--- src/rtl/dcache_types.sv ---
// dcache_types: shared FSM state, mux-select encodings and saturating-increment helper for the D-cache controller
package dcache_types;

    typedef enum logic [2:0] {IDLE, CHECK, WRITEBACK, FILL, REFETCH} dcache_state_t;
    typedef enum logic {DSEL_CPU, DSEL_PMEM} data_sel_t;
    typedef enum logic {ASEL_CPU, ASEL_VICTIM} addr_sel_t;

    localparam int PERF_W = 32;

    function automatic logic [PERF_W-1:0] sat_inc(input logic [PERF_W-1:0] v, input logic en);
        return (en && v != '1) ? v + PERF_W'(1) : v;
    endfunction

endpackage

--- src/rtl/dcache_perf_ctr.sv ---
// dcache_perf_ctr: three saturating 32-bit event counters (hits, misses, writebacks)
module dcache_perf_ctr
    import dcache_types::*;
(
    input  logic              clk,
    input  logic              rst,
    input  logic              i_inc_hit,
    input  logic              i_inc_miss,
    input  logic              i_inc_wb,
    output logic [PERF_W-1:0] o_hits,
    output logic [PERF_W-1:0] o_misses,
    output logic [PERF_W-1:0] o_writebacks
);

    // Counters stick at all-ones rather than wrapping
    always_ff @(posedge clk) begin
        if (rst) begin
            o_hits       <= '0;
            o_misses     <= '0;
            o_writebacks <= '0;
        end else begin
            o_hits       <= sat_inc(o_hits, i_inc_hit);
            o_misses     <= sat_inc(o_misses, i_inc_miss);
            o_writebacks <= sat_inc(o_writebacks, i_inc_wb);
        end
    end

endmodule

--- src/rtl/dcache_control.sv ---
// dcache_control: 2-way write-back D-cache controller FSM; DCACHE_PERF_EN adds hit/miss/writeback counters
module dcache_control
    import dcache_types::*;
#(
    parameter int s_index  = 5,
    parameter int num_ways = 2
) (
    input  logic               clk,
    input  logic               rst,
    input  logic               mem_read,
    input  logic               mem_write,
    input  logic [s_index-1:0] mem_index,
    input  logic [1:0]         hit,
    input  logic [1:0]         dirty,
    input  logic               lru,
    input  logic               pmem_resp,
    output logic               mem_resp,
    output logic               array_read,
    output logic [1:0]         tag_load,
    output logic [1:0]         dirty_load,
    output logic               dirty_in,
    output logic               lru_load,
    output logic               lru_in,
    output logic [1:0]         data_we,
    output logic               data_sel,
    output logic               way_sel,
    output logic               addr_sel,
    output logic               pmem_read,
    output logic               pmem_write,
    output logic [s_index-1:0] index_q
`ifdef DCACHE_PERF_EN
    ,
    output logic [PERF_W-1:0]  perf_hits,
    output logic [PERF_W-1:0]  perf_misses,
    output logic [PERF_W-1:0]  perf_writebacks
`endif
);

    if (num_ways != 2) begin : g_bad_ways
        $error("dcache_control supports num_ways == 2 only");
    end

    dcache_state_t r_state, w_state_n;
    logic          r_victim;
    logic          w_hit_way;
    logic          w_any_hit;

    // Way 0 wins if both ways ever report a hit
    assign w_hit_way = ~hit[0];
    assign w_any_hit = |hit;

    // State, victim way and array index registers; index follows the CPU only while idle
    always_ff @(posedge clk) begin
        if (rst) begin
            r_state  <= IDLE;
            r_victim <= 1'b0;
            index_q  <= '0;
        end else begin
            r_state <= w_state_n;
            if (r_state == IDLE)
                index_q <= mem_index;
            if (r_state == CHECK && !w_any_hit)
                r_victim <= lru;
        end
    end

    // Next state and all array/pmem controls; everything held low while rst is asserted
    always_comb begin
        w_state_n  = r_state;
        mem_resp   = 1'b0;
        array_read = 1'b0;
        tag_load   = 2'b00;
        dirty_load = 2'b00;
        dirty_in   = 1'b0;
        lru_load   = 1'b0;
        lru_in     = 1'b0;
        data_we    = 2'b00;
        data_sel   = DSEL_CPU;
        way_sel    = 1'b0;
        addr_sel   = ASEL_CPU;
        pmem_read  = 1'b0;
        pmem_write = 1'b0;
        if (!rst) begin
            case (r_state)
                IDLE: begin
                    array_read = 1'b1;
                    w_state_n  = (mem_read || mem_write) ? CHECK : IDLE;
                end
                CHECK: begin
                    if (w_any_hit) begin
                        mem_resp  = 1'b1;
                        way_sel   = w_hit_way;
                        lru_load  = 1'b1;
                        lru_in    = ~w_hit_way;
                        w_state_n = IDLE;
                        if (mem_write) begin
                            data_we[w_hit_way]    = 1'b1;
                            data_sel              = DSEL_CPU;
                            dirty_load[w_hit_way] = 1'b1;
                            dirty_in              = 1'b1;
                        end
                    end else begin
                        way_sel   = lru;
                        w_state_n = dirty[lru] ? WRITEBACK : FILL;
                    end
                end
                WRITEBACK: begin
                    pmem_write = 1'b1;
                    addr_sel   = ASEL_VICTIM;
                    way_sel    = r_victim;
                    if (pmem_resp) begin
                        dirty_load[r_victim] = 1'b1;
                        w_state_n            = FILL;
                    end
                end
                FILL: begin
                    pmem_read = 1'b1;
                    addr_sel  = ASEL_CPU;
                    way_sel   = r_victim;
                    if (pmem_resp) begin
                        data_we[r_victim]  = 1'b1;
                        data_sel           = DSEL_PMEM;
                        tag_load[r_victim] = 1'b1;
                        w_state_n          = REFETCH;
                    end
                end
                REFETCH: begin
                    array_read = 1'b1;
                    w_state_n  = CHECK;
                end
                default: w_state_n = IDLE;
            endcase
        end
    end

    hit_onehot: assert property (@(posedge clk) disable iff (rst) (r_state == CHECK) |-> (hit != 2'b11));
    pmem_excl:  assert property (@(posedge clk) !(pmem_read && pmem_write));

`ifdef DCACHE_PERF_EN
    logic r_refetch;

    // Marks the CHECK that follows a refetch so its guaranteed hit is not counted
    always_ff @(posedge clk) begin
        if (rst)
            r_refetch <= 1'b0;
        else if (r_state == REFETCH)
            r_refetch <= 1'b1;
        else if (r_state == CHECK)
            r_refetch <= 1'b0;
    end

    dcache_perf_ctr u_perf (
        .clk          (clk),
        .rst          (rst),
        .i_inc_hit    (r_state == CHECK && w_any_hit && !r_refetch),
        .i_inc_miss   (r_state == CHECK && !w_any_hit),
        .i_inc_wb     (r_state == WRITEBACK && pmem_resp),
        .o_hits       (perf_hits),
        .o_misses     (perf_misses),
        .o_writebacks (perf_writebacks)
    );
`endif

endmodule

--- config.mk ---
export PLATFORM = ihp-sg13g2
export DESIGN_NAME = dcache_control
export DESIGN_NICKNAME = d
export VERILOG_FILES = /design/src/rtl/dcache_types.sv /design/src/rtl/dcache_perf_ctr.sv /design/src/rtl/dcache_control.sv
export SDC_FILE = /design/constraint.sdc
export NUM_CORES = 1
export LEC_CHECK = 0
export ABC_AREA = 1
export ABC_CLOCK_PERIOD_IN_PS = 1400
export BUFFER_PORTS_ARGS = -buffer_cell sg13g2_buf_4
export CORE_AREA = 18 18 81 84
export DETAILED_ROUTE_END_ITERATION = 10
export DIE_AREA = 0 0 99 102
export PLACE_DENSITY = 0.65
export SYNTH_ARGS = -nofsm -noshare
export SYNTH_HDL_FRONTEND = slang
export SYNTH_SLANG_ARGS = --single-unit
export TNS_END_PERCENT = 10
--- constraint.sdc ---
create_clock -name clk -period 1.4 [get_ports clk]
set_input_delay 0.07 -clock clk [delete_from_list [all_inputs] [get_ports clk]]
set_output_delay 0.07 -clock clk [all_outputs]
set_load 0.01 [all_outputs]
==> flow_summary.json, run 1 <==
{
  "synthMuxAreaShare": 0,
  "status": "finished clean",
  "synth_common_cells": "inv_1 (14), nand2_1 (13), dfrbpq_1 (9)",
  "synth_top_area_share": 0.393,
  "cap_violations": 0,
  "cp_max_fo": 6,
  "post_dp_cell_area_um2": 1670,
  "final_hold_viol_count": 0,
  "drv_fanout": 0,
  "drtIter0Drc": 50,
  "vdd_drop_max_v": 0.00204,
  "clock_latency_ps": 160,
  "synth-compound-area-share": 0.113,
  "crit_path_start_kind": "register",
  "clock-sinks": 9,
  "drc": 0,
  "synthToLayoutAreaGrowth_pct": 52.1,
  "switchingPower_uw": 133,
  "fin_crit_sh": 0.760,
  "ys_types": 23,
  "leakagePower_uw": 0.153,
  "antenna_cells": 0,
  "grt_pass1_wl_mm": 4.25,
  "synth_simple_gate_area_frac": 0.367,
  "finalSetupTns_ps": 0,
  "clk_pin_slew_ps": 60,
  "crit_buf_inv": 2,
  "io_buffers": 35,
  "syn_area_um2": 1120,
  "arrival_ps": 990,
  "die_h_um": 102,
  "avgSynthCellArea_um2": 12.7,
  "cts_tree": "built",
  "synth_comb_area_leader": "simple AND/OR/NAND/NOR gates",
  "cts_buffers": 3,
  "critical_path.top_delay_family": "simple AND/OR/NAND/NOR gates",
  "rsz0062_at_grt": "no",
  "clk_path_buf_depth": 2,
  "crit_required_ps": 1330,
  "dieArea_um2": 10100,
  "synthTopCellsByArea": "dfrbpq_1 (39%), nand2_1 (8.4%), inv_1 (6.8%)",
  "synth_xor_area_frac": 0,
  "max_slew_margin": 0.927,
  "slowest_stage": "dfrbpq_1",
  "cts_resized": 0,
  "final.setup_skew_ps": 9.96,
  "num_vias": 658,
  "fin_nets": 150,
  "die_w_um": 99,
  "postCtsSetupRepairBufs": 0,
  "swShare": 0.216,
  "postCtsHoldBufs": 0,
  "path_cells": "inv_4 > nor3_2 > nand4_1 > nand2_1 > buf_4",
  "final_area_um2": 1710,
  "combinationalPowerShare": 0.210,
  "pwr-share-clk": 0.169,
  "num_tap_cells": 0,
  "ys_ff_latch": 9,
  "setup_violations": 0,
  "grt_usage": 0.0392,
  "std_cell_rows": 17,
  "place_inst": 130,
  "max_freq_ghz": 0.940,
  "synth_top_area_cell": "dfrbpq_1",
  "grt_antenna_before_repair": 0,
  "start_util": 0.280,
  "grt_max_degree": 9,
  "yosys_warnings": 1,
  "ant_nets": 0,
  "wire_per_inst_um": 20.2,
  "root_buffer": "buf_2",
  "cpPeakStageDelay_ps": 260,
  "seq_area_frac_synth": 0.393,
  "core_area_um2": 4010,
  "slew_violations": 0,
  "globalRoute.totalOverflow": 0,
  "worstSetupPathType": "register to output port",
  "ys.flop_type": "dfrbpq_1",
  "io-pin-count": 36,
  "drive_gt1_frac": 0.358,
  "final_util": 0.425,
  "grt_pass1_vias": 689,
  "totalWireLength_mm": 2.70,
  "seqPwrFrac": 0.620,
  "hold_class": "input port to register",
  "h-tree-depth": 1,
  "synthCells": 88,
  "gp_congestion": 0.453,
  "firstDrtPassIters": 3,
  "layout.filler_cells": 268,
  "place_hpwl_mm": 2.42,
  "synth_most_common_cell": "inv_1",
  "fin_crit_ps": 1060,
  "end_kind": "output port",
  "stdcell_count": 134,
  "power_density_nw_per_um2": 361,
  "viasPerCell": 4.91,
  "worstMarginPinSlew_ps": 183,
  "power.internal_uw": 482
}
## worst register-to-register path, stage by stage (launching register included)
cell	delay, ps
dfrbpq_1	240
nor2_1	120
nand2_2	80
buf_1	140
o21ai_1	130
a21oi_1	50
## through the flow
stage | power [uW] | setup WS (ps) | hold slack, ps
after detailed placement | 518 | 529 | 222
after floorplan | 445 | 655 | 185
after CTS | 621 | 323 | 39.7
after global routing | 643 | 244 | 39.0
final | 615 | 337 | 43.6
after global placement | 517 | 547 | 219
## state kept, by name (all words and copies together) (netlist names)
register	count
index_q	5
r_victim	1
r_state	3
## metal layers
layer	wire length, um	vias up	global-route usage
Metal5	0	-	0
Metal4	31	0	0
Metal3	1200	8	0.0598
Metal2	1470	282	0.101
Metal1	-	368	-
## power groups by stage
stage               Clock (uW)  Combinational [uW]  Sequential [uW]
finish                     104                 129              381
global route               117                 144              382
CTS                        108                 131              381
detailed placement           0                 131              387
global placement             0                 130              387
floorplan                    0                56.3              388
## worst paths after layout
check	end	slack [ps]	cells after the start	startpoint
hold reg to reg	index_q[4]$_SDFFE_PP0P_	300	2	index_q[4]$_SDFFE_PP0P_
setup / recovery	data_we[0]	340	5	r_state[0]$_SDFFE_PP0P_
setup reg to reg	index_q[2]$_SDFFE_PP0P_	510	5	r_state[0]$_SDFFE_PP0P_
hold / removal	r_victim$_SDFFE_PP0P_	40	2	rst
## layout by cell type, fill, tap and decap left out, types with 6 or more instances in the layout
| cell | n |
|---|---|
| o21ai_1 | 6 |
| dfrbpq_1 | 9 |
| nand2_1 | 13 |
| tiehi | 9 |
| a21oi_1 | 8 |
| inv_1 | 15 |
| nand3_1 | 6 |
| nor2_1 | 7 |
| buf_4 | 35 |
## area by class of cell
type	count	area (um^2)	area share
clock buffer	3	27.2	0.0160
clock inverter	1	5.44	0.00319
inverter	17	105	0.0617
multi-input combinational	58	539	0.316
sequential	9	441	0.259
tie	9	65.3	0.0383
timing repair buffer	37	523	0.306
## logic make-up (layout without fill, tap and decap cells)
family / after synthesis / after routing
other: 1 / 9
flip-flops: 9 / 9
buffers and inverters: 20 / 58
AO/OA/AOI/OAI: 14 / 14
AND/OR/NAND/NOR: 44 / 44
No activity file was read; power rests on OpenSTA's default activity.
==> inputs of run 2 (changes only) <==
- ABC_AREA: 1 -> 0
- ABC_CLOCK_PERIOD_IN_PS: 1400 -> 1000
- PLACE_DENSITY: 0.65 -> 0.64
- clock period: 1.4 -> 1 ns (I/O delays scaled with it)
==> flow_summary.json, run 2 <==
{
  "final.setup_skew_ps": 7.07,
  "dieArea_um2": 10100,
  "grt_usage": 0.0395,
  "ys_ff_latch": 9,
  "preCtsSetupSlack_ps": 107,
  "status": "finished, violations left",
  "num_vias": 656,
  "start_util": 0.267,
  "timing.final.ws_setup_ps": -16.6,
  "io-pin-count": 36,
  "path_cells": "nand2b_2 > nor3_2 > nor2b_2 > and2_1 > buf_4",
  "std_cell_rows": 17,
  "globalRoute.totalOverflow": 0,
  "cts_tree": "built",
  "gp_congestion": 0.512,
  "final_area_um2": 1730,
  "violations": "setup timing",
  "clk_pin_slew_ps": 60,
  "ys.flop_type": "dfrbpq_1",
  "core_area_um2": 4010,
  "slowest_stage": "dfrbpq_2",
  "synth_top_area_cell": "dfrbpq_1",
  "synthToLayoutAreaGrowth_pct": 61.6,
  "root_buffer": "buf_2",
  "antenna_cells": 0,
  "place_hpwl_mm": 2.25,
  "clock_latency_ps": 160,
  "yosys_warnings": 1,
  "fin_crit_sh": 1.02,
  "final_hold_viol_count": 0,
  "firstDrtPassIters": 3,
  "pwr-share-clk": 0.166,
  "regMostFlops": "index_q",
  "ant_nets": 0,
  "fin_crit_ps": 1020,
  "largest_reg_flops": 5,
  "r2r-start": "r_state[2]$_SDFFE_PP0P_",
  "synthTopCellsByArea": "dfrbpq_1 (41%), nand2_1 (8.8%), nor3_1 (7.6%)",
  "grt_max_degree": 9,
  "synthCells": 77,
  "io_buffers": 35,
  "syn_area_um2": 1070,
  "post_dp_cell_area_um2": 1620,
  "combinationalPowerShare": 0.200,
  "rsz0062_at_grt": "yes",
  "setup_violations": 3,
  "drc": 0,
  "cp_max_fo": 4,
  "grt_antenna_before_repair": 0,
  "crit_path_start_kind": "register",
  "top_regs": "index_q: 5 flops, r_state: 3 flops, r_victim: 1 flops",
  "slew_violations": 0,
  "leakagePower_uw": 0.150,
  "seq_area_frac_synth": 0.411,
  "cap_violations": 0,
  "drive_gt1_frac": 0.426,
  "viasPerCell": 5.09,
  "die_w_um": 99,
  "die_h_um": 102,
  "synth_common_cells": "nand2_1 (13), dfrbpq_1 (9), nor3_1 (9)",
  "end_kind": "output port",
  "wire_per_inst_um": 21.7,
  "power_density_nw_per_um2": 479,
  "fin_hold_ws_ps": 54.5,
  "cts_buffers": 3,
  "max_slew_margin": 0.934,
  "power.internal_uw": 668,
  "num_tap_cells": 0,
  "clk_path_buf_depth": 2,
  "grt_pass1_wl_mm": 4.49,
  "wl_metal4_um": 13,
  "cpPeakStageDelay_ps": 200,
  "arrival_ps": 970,
  "worstMarginPinSlew_ps": 165,
  "swShare": 0.194,
  "fin_nets": 145,
  "top_layer_used": "Metal4",
  "totalWireLength_mm": 2.81,
  "seqPwrFrac": 0.635,
  "clock-sinks": 9,
  "synth_most_common_cell": "nand2_1",
  "hold_start": "mem_index[4]",
  "layout.filler_cells": 272,
  "synth_top_area_share": 0.411,
  "critical_path.top_delay_family": "simple AND/OR/NAND/NOR gates",
  "avgSynthCellArea_um2": 13.9,
  "layout_commonest_cell": "buf_4",
  "switchingPower_uw": 161,
  "grt_pass1_vias": 676,
  "max_freq_ghz": 0.984,
  "wl_metal3_mm": 1.35,
  "vdd_drop_max_v": 0.00241,
  "crit_required_ps": 950,
  "metal2Wirelength_mm": 1.44,
  "crit_buf_inv": 1,
  "h-tree-depth": 1,
  "finalSetupTns_ps": -29.9,
  "worstSetupPathType": "register to output port",
  "crit_start": "r_state[2]$_SDFFE_PP0P_",
  "postCtsHoldBufs": 0,
  "hold_class": "input port to register",
  "mostFrequentLayoutCells": "buf_4 (35), nand2_1 (13), tiehi (9)",
  "drv_fanout": 0,
  "final_util": 0.432,
  "drtIter0Drc": 57,
  "ys_types": 26
}
[run 2: cell count changes after synthesis, moves of 3 or more]
cell,previous run,this run
nor3_1,2,9
nor2_1,7,3
inv_1,14,4
nand2b_1,1,5
o21ai_1,6,3
nand3_1,6,2
[run 2: logic make-up after synthesis]
kind of cell	after synthesis	synth area share
AND/OR/NAND/NOR	44	0.376
buffers and inverters	9	0.0761
AO/OA/AOI/OAI	14	0.130
other	1	0.00677
flip-flops	9	0.411
[run 2: metrics by stage]
stage	cells	power, uW
2_1_floorplan	85	604
3_5_place_dp	121	688
5_1_grt	129	870
3_3_place_gp	121	687
6_report	129	829
4_1_cts	128	830
[run 2: layer usage]
metal,vias up,GRT usage
Metal3,3,0.0661
Metal1,361,-
Metal5,-,0
Metal2,292,0.0945
Metal4,0,0
[run 2: final timing paths]
path	end	slack, ps	depth (start not counted)
setup / recovery	dirty_in	-20	5
hold / removal	index_q[4]$_SDFFE_PP0P_	50	3
setup reg to reg	r_state[0]$_SDFFE_PP0P_	90	6
hold reg to reg	index_q[1]$_SDFFE_PP0P_	300	2
[run 2: worst register-to-register path, stage by stage, from the launching register on]
cell,delay [ps]
dfrbpq_2,200
buf_1,100
buf_2,120
nor4_2,160
a221oi_1,60
a21oi_1,100
nor3_2,50
[run 2: repair_timing]
item | 4_1_cts | 5_1_grt
setup buffers | 3 | 1
pin swaps | 4 | 2
endpoints found under the hold margin | 0 | 0
resized for setup | 5 | 6
endpoints found under the setup margin | 9 | 9
[run 2: power by group through the flow]
stage          Sequential [uW]  Clock, uW  Combinational [uW]
2_1_floorplan              529          0                75.3
3_3_place_gp               531          0                 156
3_5_place_dp               531          0                 156
4_1_cts                    526        144                 161
5_1_grt                    527        161                 183
6_report                   526        137                 166
[run 2: layout make-up]
cell class                      instances  area [um^2]  area share
Inverter                                4         23.6      0.0136
Clock inverter                          1         5.44     0.00314
Clock buffer                            3         27.2      0.0157
Timing Repair Buffer                   45          584       0.337
Tie cell                                9         65.3      0.0377
Sequential cell                         9          446       0.258
Multi-Input combinational cell         58          581       0.335
==> inputs of run 3 (changes only) <==
- ABC_CLOCK_PERIOD_IN_PS: 1000 -> 800
- PLACE_DENSITY: 0.64 -> 0.66
- clock period: 1 -> 0.8 ns (I/O delays scaled with it)
==> flow_summary.json, run 3 (synthesis results as in run 2) <==
{
  "ant_nets": 0,
  "final.setup_skew_ps": 11.7,
  "cts_tree": "built",
  "clk_pin_slew_ps": 70,
  "grt.busiest_layer": "Metal2",
  "metal3_usage": 0.0665,
  "final_area_um2": 1820,
  "mostFrequentLayoutCells": "buf_4 (33), nand2_1 (13), buf_2 (12)",
  "arrival_ps": 950,
  "clk_path_buf_depth": 2,
  "crit_required_ps": 760,
  "viasPerCell": 4.72,
  "drtIter0Drc": 25,
  "layout.filler_cells": 261,
  "grt_pass1_wl_mm": 4.61,
  "end_kind": "output port",
  "core_area_um2": 4010,
  "place_hpwl_mm": 2.39,
  "firstDrtPassIters": 4,
  "fin_crit_ps": 995,
  "vdd_drop_max_v": 0.00355,
  "slew_violations": 0,
  "antenna_cells": 0,
  "pwr-share-clk": 0.172,
  "io_buffers": 35,
  "synthToLayoutAreaGrowth_pct": 69.9,
  "h-tree-depth": 1,
  "io-pin-count": 36,
  "num_tap_cells": 0,
  "grt_use_metal2": 0.104,
  "largest_reg_flops": 5,
  "clock_latency_ps": 160,
  "power_density_nw_per_um2": 581,
  "grt_antenna_before_repair": 0,
  "leakagePower_uw": 0.148,
  "swShare": 0.203,
  "dieArea_um2": 10100,
  "use_metal4": 0,
  "preCtsSetupSlack_ps": -70.2,
  "cap_violations": 0,
  "fin_hold_ws_ps": 24.7,
  "final_util": 0.454,
  "die_h_um": 102,
  "fin_nets": 154,
  "drc": 0,
  "fin_crit_sh": 1.24,
  "power.internal_uw": 843,
  "worstMarginPinSlew_ps": 169,
  "grt_usage": 0.0417,
  "cts_buffers": 3,
  "std_cell_rows": 17,
  "combinationalPowerShare": 0.211,
  "root_buffer": "buf_2",
  "drv_fanout": 0,
  "switchingPower_uw": 214,
  "max_slew_margin": 0.932,
  "num_vias": 651,
  "die_w_um": 99,
  "grt_max_degree": 9,
  "start_util": 0.267,
  "status": "finished, violations left",
  "worstSetupPathType": "register to output port",
  "max_freq_ghz": 1.01,
  "rsz0062_at_grt": "yes",
  "clock-sinks": 9,
  "crit_path_start_kind": "register",
  "globalRoute.totalOverflow": 0,
  "layout_commonest_cell": "buf_4",
  "top_regs": "index_q: 5 flops, r_state: 3 flops, r_victim: 1 flops",
  "gp_congestion": 0.530,
  "grt_pass1_vias": 713,
  "postCtsHoldBufs": 0,
  "final_hold_viol_count": 0,
  "wire_per_inst_um": 20.6,
  "hold_class": "input port to register",
  "timing.final.ws_setup_ps": -195,
  "post_dp_cell_area_um2": 1710,
  "setup_violations": 17,
  "totalWireLength_mm": 2.84,
  "regMostFlops": "index_q",
  "drive_gt1_frac": 0.442,
  "seqPwrFrac": 0.617,
  "cp_max_fo": 5,
  "violations": "setup timing"
}
==> run 3: changes by cell type in the layout (fill, tap and decap cells not counted), sizes merged <==
cell	previous run	this run
buf	48	57
==> run 3: timing repair <==
action                                  4_1_cts  5_1_grt
setup buffers                                 0        3
endpoints found under the setup margin       23       25
gates resized for setup                       5       11
pin swaps                                     5        4
cloned                                        0        0
==> run 3: power by group through the flow <==
stage | clock network [uW] | registers [uW] | logic [uW]
2_1_floorplan | 0 | 661 | 94.2
3_3_place_gp | 0 | 660 | 210
3_5_place_dp | 0 | 661 | 213
4_1_cts | 187 | 652 | 218
5_1_grt | 212 | 654 | 245
6_report | 182 | 653 | 223
==> run 3: worst max-delay path: stages, from the launching register on <==
cell	delay [ps]
dfrbpq_2	230
nand2b_1	90
buf_1	90
nor2_2	60
nand2_2	70
buf_2	90
nor2_1	60
buf_4	100
==> run 3: routing by layer <==
layer,part of all wire,wire [um]
Metal2,0.56,1580
Metal3,0.44,1260
Metal4,0,0
Metal5,0,0
==> run 3: layout make-up <==
cell class                      count  area, um^2  share of cell area
Inverter                            4        23.6              0.0129
Clock buffer                        3        27.2              0.0149
Clock inverter                      1        5.44             0.00299
Tie cell                            9        65.3              0.0359
Multi-Input combinational cell     58         575               0.316
Sequential cell                     9         445               0.244
Timing Repair Buffer               54         680               0.374
==> run 3: per-stage QoR <==
step / setup TNS, ps / power (uW) / std cells
2_1_floorplan: 0 / 756 / 85
3_3_place_gp: -40.6 / 870 / 132
3_5_place_dp: -142 / 875 / 132
4_1_cts: -2580 / 1060 / 136
5_1_grt: -3900 / 1110 / 138
6_report: -2250 / 1060 / 138
==> run 3: worst paths after layout <==
check	startpoint	to	slack, ps	cells after the start
max	r_state[1]$_SDFFE_PP0P_	tag_load[0]	-190	7
min	rst	r_state[1]$_SDFFE_PP0P_	20	2
max reg2reg	r_state[1]$_SDFFE_PP0P_	r_state[0]$_SDFFE_PP0P_	-90	5
min reg2reg	index_q[4]$_SDFFE_PP0P_	index_q[4]$_SDFFE_PP0P_	310	2
